## config.mk

```make
export PLATFORM = asap7
export DESIGN_NAME = shift_rows_stage
export DESIGN_NICKNAME = d
export VERILOG_FILES = /design/src/rtl/shift_rows_stage.sv
export SDC_FILE = /design/constraint.sdc
export NUM_CORES = 1
export LEC_CHECK = 0
export CORE_MARGIN = 1
export CORE_UTILIZATION = 50
export CORNER = TC
export DETAILED_ROUTE_END_ITERATION = 7
export DONT_BUFFER_PORTS = 1
export GPL_TIMING_DRIVEN = 0
export PLACE_DENSITY_LB_ADDON = 0.12
export SLEW_MARGIN = 20
export SYNTH_ARGS = -nofsm -noshare
export SYNTH_HDL_FRONTEND = slang
export SYNTH_SLANG_ARGS = --single-unit
```

## constraint.sdc

```tcl
# times in ps, capacitances in fF
create_clock -name clk -period 900 [get_ports clk]
set_clock_uncertainty 20 [all_clocks]
set_input_delay 90 -clock clk [delete_from_list [all_inputs] [get_ports clk]]
set_output_delay 90 -clock clk [all_outputs]
set_load 1 [all_outputs]
```

## src/rtl/shift_rows_stage.sv

```systemverilog
// -----------------------------------------------------------------------------
// shift_rows_stage
// Registered AES ShiftRows stage with a 2-entry valid/ready FIFO.
// The incoming substituted state is permuted combinationally and the permuted
// value is what gets stored. Downstream stalls therefore never lose a state.
//
// Ports
//   clk       : clock, rising edge
//   rst       : asynchronous active-high reset
//   flush     : synchronous clear of all buffered entries
//   in_valid  : upstream presents a substituted state
//   in_ready  : stage can accept a state (registered occupancy only)
//   in_data   : 128-bit state, b0 = [127:120] .. b15 = [7:0], b = 4*col + row
//   in_round  : round tag accompanying in_data
//   out_valid : head entry available
//   out_ready : downstream accepts head
//   out_data  : ShiftRows(in_data) of head entry, 0 when out_valid = 0
//   out_round : round tag of head entry, 0 when out_valid = 0
//   count     : occupancy 0..2
// -----------------------------------------------------------------------------
module shift_rows_stage #(
  parameter int ROUND_W = 4,
  parameter int DEPTH   = 2
) (
  input  logic               clk,
  input  logic               rst,
  input  logic               flush,
  input  logic               in_valid,
  output logic               in_ready,
  input  logic [127:0]       in_data,
  input  logic [ROUND_W-1:0] in_round,
  output logic               out_valid,
  input  logic               out_ready,
  output logic [127:0]       out_data,
  output logic [ROUND_W-1:0] out_round,
  output logic [1:0]         count
);

  if (DEPTH != 2) begin : g_depth_check
    $error("shift_rows_stage: DEPTH must be 2");
  end

  // Encodings equal the occupancy so count is the state register itself.
  typedef enum logic [1:0] {
    EMPTY = 2'd0,
    ONE   = 2'd1,
    TWO   = 2'd2
  } state_t;

  state_t             state_q, state_d;
  logic               wr_ptr_q, wr_ptr_d;
  logic               rd_ptr_q, rd_ptr_d;
  logic [127:0]       data_q  [2];
  logic [ROUND_W-1:0] round_q [2];

  logic               push, pop;
  logic [127:0]       shifted;

  // Output byte 4c+r takes input byte 4*((c+r) mod 4)+r.
  always_comb begin
    shifted = '0;
    for (int unsigned c = 0; c < 4; c++) begin
      for (int unsigned r = 0; r < 4; r++) begin
        shifted[127 - 8*(4*c + r) -: 8] =
          in_data[127 - 8*(4*((c + r) % 4) + r) -: 8];
      end
    end
  end

  assign in_ready  = (state_q != TWO);
  assign out_valid = (state_q != EMPTY);
  assign push      = in_valid & in_ready;
  assign pop       = out_valid & out_ready;
  assign count     = state_q;
  assign out_data  = out_valid ? data_q[rd_ptr_q]  : '0;
  assign out_round = out_valid ? round_q[rd_ptr_q] : '0;

  always_comb begin
    state_d  = state_q;
    wr_ptr_d = wr_ptr_q;
    rd_ptr_d = rd_ptr_q;
    if (flush) begin
      state_d  = EMPTY;
      wr_ptr_d = 1'b0;
      rd_ptr_d = 1'b0;
    end else begin
      if (push) wr_ptr_d = ~wr_ptr_q;
      if (pop)  rd_ptr_d = ~rd_ptr_q;
      unique case (state_q)
        EMPTY: if (push) state_d = ONE;
        ONE: begin
          if (push && !pop)      state_d = TWO;
          else if (!push && pop) state_d = EMPTY;
        end
        TWO:     if (pop) state_d = ONE;
        default: state_d = EMPTY;
      endcase
    end
  end

  always_ff @(posedge clk or posedge rst) begin
    if (rst) begin
      state_q    <= EMPTY;
      wr_ptr_q   <= 1'b0;
      rd_ptr_q   <= 1'b0;
      data_q[0]  <= '0;
      data_q[1]  <= '0;
      round_q[0] <= '0;
      round_q[1] <= '0;
    end else begin
      state_q  <= state_d;
      wr_ptr_q <= wr_ptr_d;
      rd_ptr_q <= rd_ptr_d;
      if (push && !flush) begin
        data_q[wr_ptr_q]  <= shifted;
        round_q[wr_ptr_q] <= in_round;
      end
    end
  end

endmodule
```

==> results of run 1 <==
==> cell usage after synthesis <==
master	count	area share [%]
BUFx2	82	2.9
NAND2x1	134	5.8
AND2x2	3	0.13
BUFx4f	6	0.34
AO21x1	267	11
AOI211x1	1	0.086
BUFx3	28	1.2
XNOR2x2	1	0.079
BUFx6f	15	1.1
OR3x1	1	0.043
AND3x1	2	0.086
AO32x1	1	0.057
DFFASRHQNx1	268	50
TIEHIx1	1	0.021
INVx1	270	5.8
AOI21x1	1	0.057
OA21x2	265	13
OA211x2	133	7.6
INVx3	1	0.036
NAND2x2	2	0.14
==> metrics by stage <==
stage / utilization [%] / hold slack [ps]
final: 64.7 / 10.5
after global routing: 64.7 / 3.16
after CTS: 64.5 / -24.2
after detailed placement: 55.3 / 61.5
after global placement: 54.6 / 61.3
after floorplan: - / 60.1
==> area by class of cell <==
class / count / area, µm²
Clock inverter: 1 / 0.0875
Clock buffer: 54 / 8.06
Fill cell: 2159 / 142
Multi-Input combinational cell: 811 / 79.0
Inverter: 271 / 11.9
Tie cell: 268 / 11.7
Sequential cell: 268 / 102
Timing Repair Buffer: 411 / 32.2
Buffer: 131 / 11.3
Tap cell: 148 / 4.32
==> power breakdown <==
group	internal (W)	switching, W	leakage, nW	total, W
Clock	0.000167	0.000125	10.7	0.000292
Combinational	0.000271	0.000205	122	0.000476
Sequential	0.000463	0.0000433	50.1	0.000506
Total	0.000900	0.000374	183	0.00127
==> cell families after synthesis <==
group	synth area share, %
XOR/XNOR	0.0787
other	0.0215
flip-flops	49.8
AND/OR/NAND/NOR	6.15
AO/OA/AOI/OAI	32.5
buffers and inverters	11.4
==> layer usage <==
layer / global-route usage [%] / up-vias
M4: 5.32 / 200
M5: 2.67 / 2
M1: - / 6027
M2: 29.7 / 9013
M7: 0 / -
M3: 28.2 / 1314
M6: 0 / 0
==> worst max-delay path by stage <==
| stage | start | end | slack (ps) | cells past startpoint |
|---|---|---|---|---|
| finish | count[0] | out_data[76] | 403 | 4 |
| CTS | count[0] | out_data[76] | 397 | 4 |
| detailed placement | count[0] | out_data[76] | 504 | 4 |
| global route | count[0] | out_data[85] | 381 | 4 |
| floorplan | rst | count[0] | 50 | 1 |
| global placement | rst | data_q[240] | -170 | 1 |
==> critical path: cells and delay by family (launching register included) <==
kind / cells / cell delay (ps)
buffers and inverters: 2 / 95
AO/OA/AOI/OAI: 1 / 38
flip-flops: 1 / 85
AND/OR/NAND/NOR: 1 / 68
==> repair_timing <==
| item | CTS | global route |
|---|---|---|
| endpoints found under the hold margin | 349 | 10 |
| setup buffers | 0 | 0 |
| endpoints found under the setup margin | 0 | 0 |
| hold buffers | 393 | 11 |
==> registers in the layout, indices dropped and copies added, names as in the netlist <==
name	count
count	2
data_q	256
rd_ptr_q	1
round_q	8
wr_ptr_q	1
==> metrics.txt, run 1 <==
Crit path required time about 790 ps; Arrival @ worst endpoint roughly 390 ps; largest net degree at the start of global routing 46; final net count around 2300; Fmax approximately 2000 MHz; # diodes 0; wl on M2 between 1.5 and 2 mm; die width around 22 µm; Clock Latency Late Sink 96 ps; design area 260 µm²; Synth warnings 1; core box area around 400 µm²; Vias 16556; Synth Register Bits roughly 270; share of post-route cells with drive strength above 1 45.3%; Initial Util between 50% and 60%; worst setup margin 403 ps; CP endpoint kind output port; endpoints failing hold 0; Mapped Area about 200 µm²; clk sinks around 270; Post-Route WL 5.52 mm; residual DRC count 0; worst reg2reg path depth 7; Slowest cell on crit path DFFASRHQNx1; H-tree depth 2; Syn Area/Cell 0.138 µm²; Die Y 22.2 µm; commonest cells after routing, fill and taps aside BUFx2 (496), INVx1 (269), DFFASRHQNx1 (268), TIEHIx1 (268), AO21x1 (267); io pins between 200 and 300; WHS Path Cells 3; Syn Inst Count 1482; num rows 74; global-route wire length before repair around 8.3 mm; outcome completed; Num CTS Buffers 34; Routed WL per cell 2.34 µm; placed inst area between 200 and 250 µm²; M3 wire length between 2 and 3 mm; Sum Neg Setup Slack 0 ps; die area between 400 and 500 µm²; Final setup viols 0; post_cts resized 0; final total power ~0.0013 W; Worst Max-Slew Pin Slew roughly 110 ps; fin. max-slew vios 0; Post-DRT Antenna Nets 0; vias in the first global route between 15000 and 20000; Leakage approximately 180 nW; pre-CTS setup slack 504 ps; root buffer cell BUFx4; Worst slew margin about two thirds; GRT Total Usage a little over an eighth; RSZ-0062 raised after global routing false; fin crit period 497 ps; DP HPWL approximately 3.7 mm; drt via density between 7 and 8; CTS tree done; Hold Path End rd_ptr_q; post-placement cell count between 1500 and 2000; WL M4 ~800 µm; fin crit share 55.2%; worst-path maximum fanout 10; CP cell instances NAND2x1, BUFx2, BUFx2, OA211x2; RR Startpoint wr_ptr_q; Peak VDD IR roughly 0.0016 V; fraction of the yosys area taken by sequential cells between 40% and 50%; number of max-cap violations 0; CTS clk-pin slew, worst paths between 10 and 15 ps; Unique masters post-synth 20; 1st-pass router iterations 4; routability-driven placement congestion ratio about 0.57; power per cell area 4900 nW/µm²; fin cells roughly 2400; crit-path most repeated cell BUFx2; reg-to-reg critical path endpoint data_q[112]; CP Class reg -> out; area growth from synthesis to layout 27.6%; hold_sp flush; drt initial violations ~360; total congestion overflow 0; Startpoint Class flip-flop; CP max stage delay 85 ps; Worst Hold Class in -> reg; I/O Buffers 0; clock buffer depth 3; commonest non-fill, non-tap cell in the layout BUFx2; worst reg2reg setup slack between 500 and 600 ps
(Power assumes the default switching activity.)
==> run 2, diff against run 1 <==
--- a/config.mk
+++ b/config.mk
@@ -5,6 +5,7 @@
 export SDC_FILE = /design/constraint.sdc
 export NUM_CORES = 1
 export LEC_CHECK = 0
+export ABC_AREA = 1
 export CORE_MARGIN = 1
 export CORE_UTILIZATION = 50
 export CORNER = TC
==> constraint.sdc (replaced) <==
# times in ps, capacitances in fF
create_clock -name clk -period 405 [get_ports clk]
set_clock_uncertainty 20 [all_clocks]
set_input_delay 40.5 -clock clk [delete_from_list [all_inputs] [get_ports clk]]
set_output_delay 40.5 -clock clk [all_outputs]
set_load 1 [all_outputs]
==> metrics.txt, run 2 <==
Post-Route WL roughly 5.4 mm; Syn Inst Count ~1300; vias in the first global route about 14000; largest net degree at the start of global routing 105; worst reg2reg path depth 9; die area 478 µm²; Peak VDD IR between 0.003 and 0.004 V; Syn Area/Cell 0.148 µm²; fin crit share a little over nine tenths; CP Class reg -> out; fin crit period slightly below 400 ps; Hold Path End count[1]; Post-synth ARST share 100%; fin. max-slew vios 0; Sw Ratio just over 30%; Synth Flop Type DFFASRHQNx1; GRT Total Usage 12.2%; drt initial violations between 300 and 400; Top delay family on crit path buffers and inverters; largest family of logic cells by synthesized area compound AO/OA/AOI/OAI gates; Buf/Inv on CP 3; Leakage approximately 200 nW; Post-synth top cells NOR2x1 (269), DFFASRHQNx1 (268), AO21x2 (148); placed inst area about 210 µm²; CP max stage delay between 50 and 60 ps; Mapped Area approximately 200 µm²; fraction of the yosys area taken by sequential cells between 50% and 60%; post-synth top area cell DFFASRHQNx1; RR Startpoint count[0]; H-tree depth 2; Worst Hold Class in -> reg; drt via density around 6.5; total congestion overflow 0; Post-DRT Antenna Nets 0; internal power ~0.0021 W; Seq pwr share 38.4%; WHS Path Cells 5; Clock Latency Late Sink around 96 ps; routability-driven placement congestion ratio 0.561; fill count roughly 1800; outcome finished, violations left; I/O Buffers 0; Die Y about 22 µm; Crit path required time approximately 340 ps; power per cell area approximately 11000 nW/µm²; post-synthesis simple-gate area fraction 18.4%; design area roughly 280 µm²; CP cell instances BUFx2, BUFx2, BUFx2, NAND2x1, OA211x2; Worst Max-Slew Pin Slew between 200 and 300 ps; Slowest cell on crit path DFFASRHQNx1; Final setup viols 0; root buffer cell BUFx4; compound-gate portion of the synthesized area about a fifth; clock buffer depth 3; part of the power in the clock network 23.0%; hold_sp flush; Fmax about 2500 MHz; top-area cell type share of the netlist area 51.5%; final net count roughly 2600; worst-path maximum fanout 10; share of post-route cells with drive strength above 1 between 50% and 60%; most frequent cell after synthesis NOR2x1; Initial Util approximately half; Unique masters post-synth 22; power share of the combinational group between 30% and 40%; global-route wire length before repair 7.48 mm; commonest cells after routing, fill and taps aside BUFx2 (856), NOR2x1 (269), DFFASRHQNx1 (268), TIEHIx1 (268), AO21x2 (148); endpoints failing hold 1; CTS tree done; Net Sw Power ~0.00095 W; worst reg2reg setup slack roughly 65 ps; max reg flops 256; failing checks negative hold slack; io pins approximately 270; commonest non-fill, non-tap cell in the layout BUFx2; residual DRC count 0; Synth area leaders DFFASRHQNx1 (51%), NOR2x1 (12%), OA211x2 (7.8%); core box area about 390 µm²; Synth warnings 1; DP HPWL about 3.2 mm; Vias ~17000; # diodes 0; die width 21.9 µm; xor/xnor share of the synthesized area 0%; worst hold slack -2.72 ps; largest register by flop count data_q; Arrival @ worst endpoint ~330 ps; num rows 73; Routed WL per cell 2.08 µm; Worst slew margin between 10% and 20%; Num CTS Buffers 35; CP endpoint kind output port; adder-cell share of the synthesized area 0%; Startpoint Class flip-flop; clk sinks 268; CP Launch Point rd_ptr_q; crit-path most repeated cell BUFx2; number of max-cap violations 0; reg-to-reg critical path endpoint data_q[101]; 1st-pass router iterations 4; CTS clk-pin slew, worst paths about 16 ps; area growth from synthesis to layout 42.8%; Synth Register Bits 268; RSZ-0062 raised after global routing true
-- run 2: changes by cell type in the layout (fill, tap and decap cells not counted), moves of 4 or more --
cell / change
BUFx2: +360
NOR2x1: +269
OA21x2: -265
AO21x1: -151
AO21x2: +148
INVx1: -131
BUFx12f: +13
BUFx3: -8
OAI21x1: +6
BUFx10: +4
-- run 2: layout make-up --
type	count	area, µm²	area share (%)
flip-flops and latches	268	102	36.1
multi-input cells	818	78.0	27.7
repair buffers	800	59.2	21.0
tie cells	268	11.7	4.16
plain buffers	102	11.5	4.07
clock buffers	60	9.13	3.24
inverters	141	6.39	2.27
well taps	146	4.26	1.51
-- run 2: how the worst max path moves through the flow --
stage	to	slack, ps	depth (start not counted)
final	out_data[45]	11	5
after global routing	out_data[45]	-8	5
after CTS	out_data[0]	3	5
after detailed placement	out_data[76]	54	5
after global placement	data_q[239]	23	1
after floorplan	count[0]	108	1
-- run 2: routing by layer --
layer | share of wire [%] | routed length, µm | vias up | global-route usage, %
M2 | 33 | 1780 | 9089 | 27.2
M4 | 13 | 688 | 222 | 4.64
M3 | 51 | 2770 | 1310 | 25.0
M7 | 0 | 0 | - | 0
M1 | - | - | 6248 | -
M5 | 3.2 | 175 | 0 | 3.13
M6 | 0 | 0 | 0 | 0
-- run 2: cell families after synthesis --
family	Yosys count
other	1
AND/OR/NAND/NOR	413
AO/OA/AOI/OAI	405
buffers and inverters	244
flip-flops	268
-- run 2: worst reg2reg max path, stage delays in order (launching register included) --
cell and delay, ps:
DFFASRHQNx1 61, BUFx3 29, INVx4 14, OAI21x1 41
NOR2x2 26, BUFx3 35, BUFx3 40, NOR2x1 19
AO21x2 19, BUFx2 17
-- run 2: power groups by stage --
stage	clock, W	sequential (W)	combinational, W
CTS	0.000707	0.00117	0.00102
global placement	0	0.00119	0.000823
global route	0.000734	0.00119	0.00124
floorplan	0	0.00117	0.000737
finish	0.000705	0.00118	0.00118
detailed placement	0	0.00119	0.000831
-- run 2: through the flow --
step | power (W) | TNS, ps | util (%) | setup WS, ps | cells
after CTS | 0.00290 | 0 | 64.0 | 2.52 | 2168
after global routing | 0.00316 | -287 | 72.1 | -7.83 | 2603
after global placement | 0.00201 | 0 | 54.6 | 23.0 | 1744
after detailed placement | 0.00202 | 0 | 54.9 | 53.9 | 1746
after floorplan | 0.00191 | 0 | - | 108 | 1598
final | 0.00306 | 0 | 72.1 | 11.4 | 2603
-- run 2: what timing repair did --
item	4_1_cts	5_1_grt
hold endpoints to repair	536	268
endpoints found under the setup margin	133	120
setup buffers	1	0
hold buffers	362	435
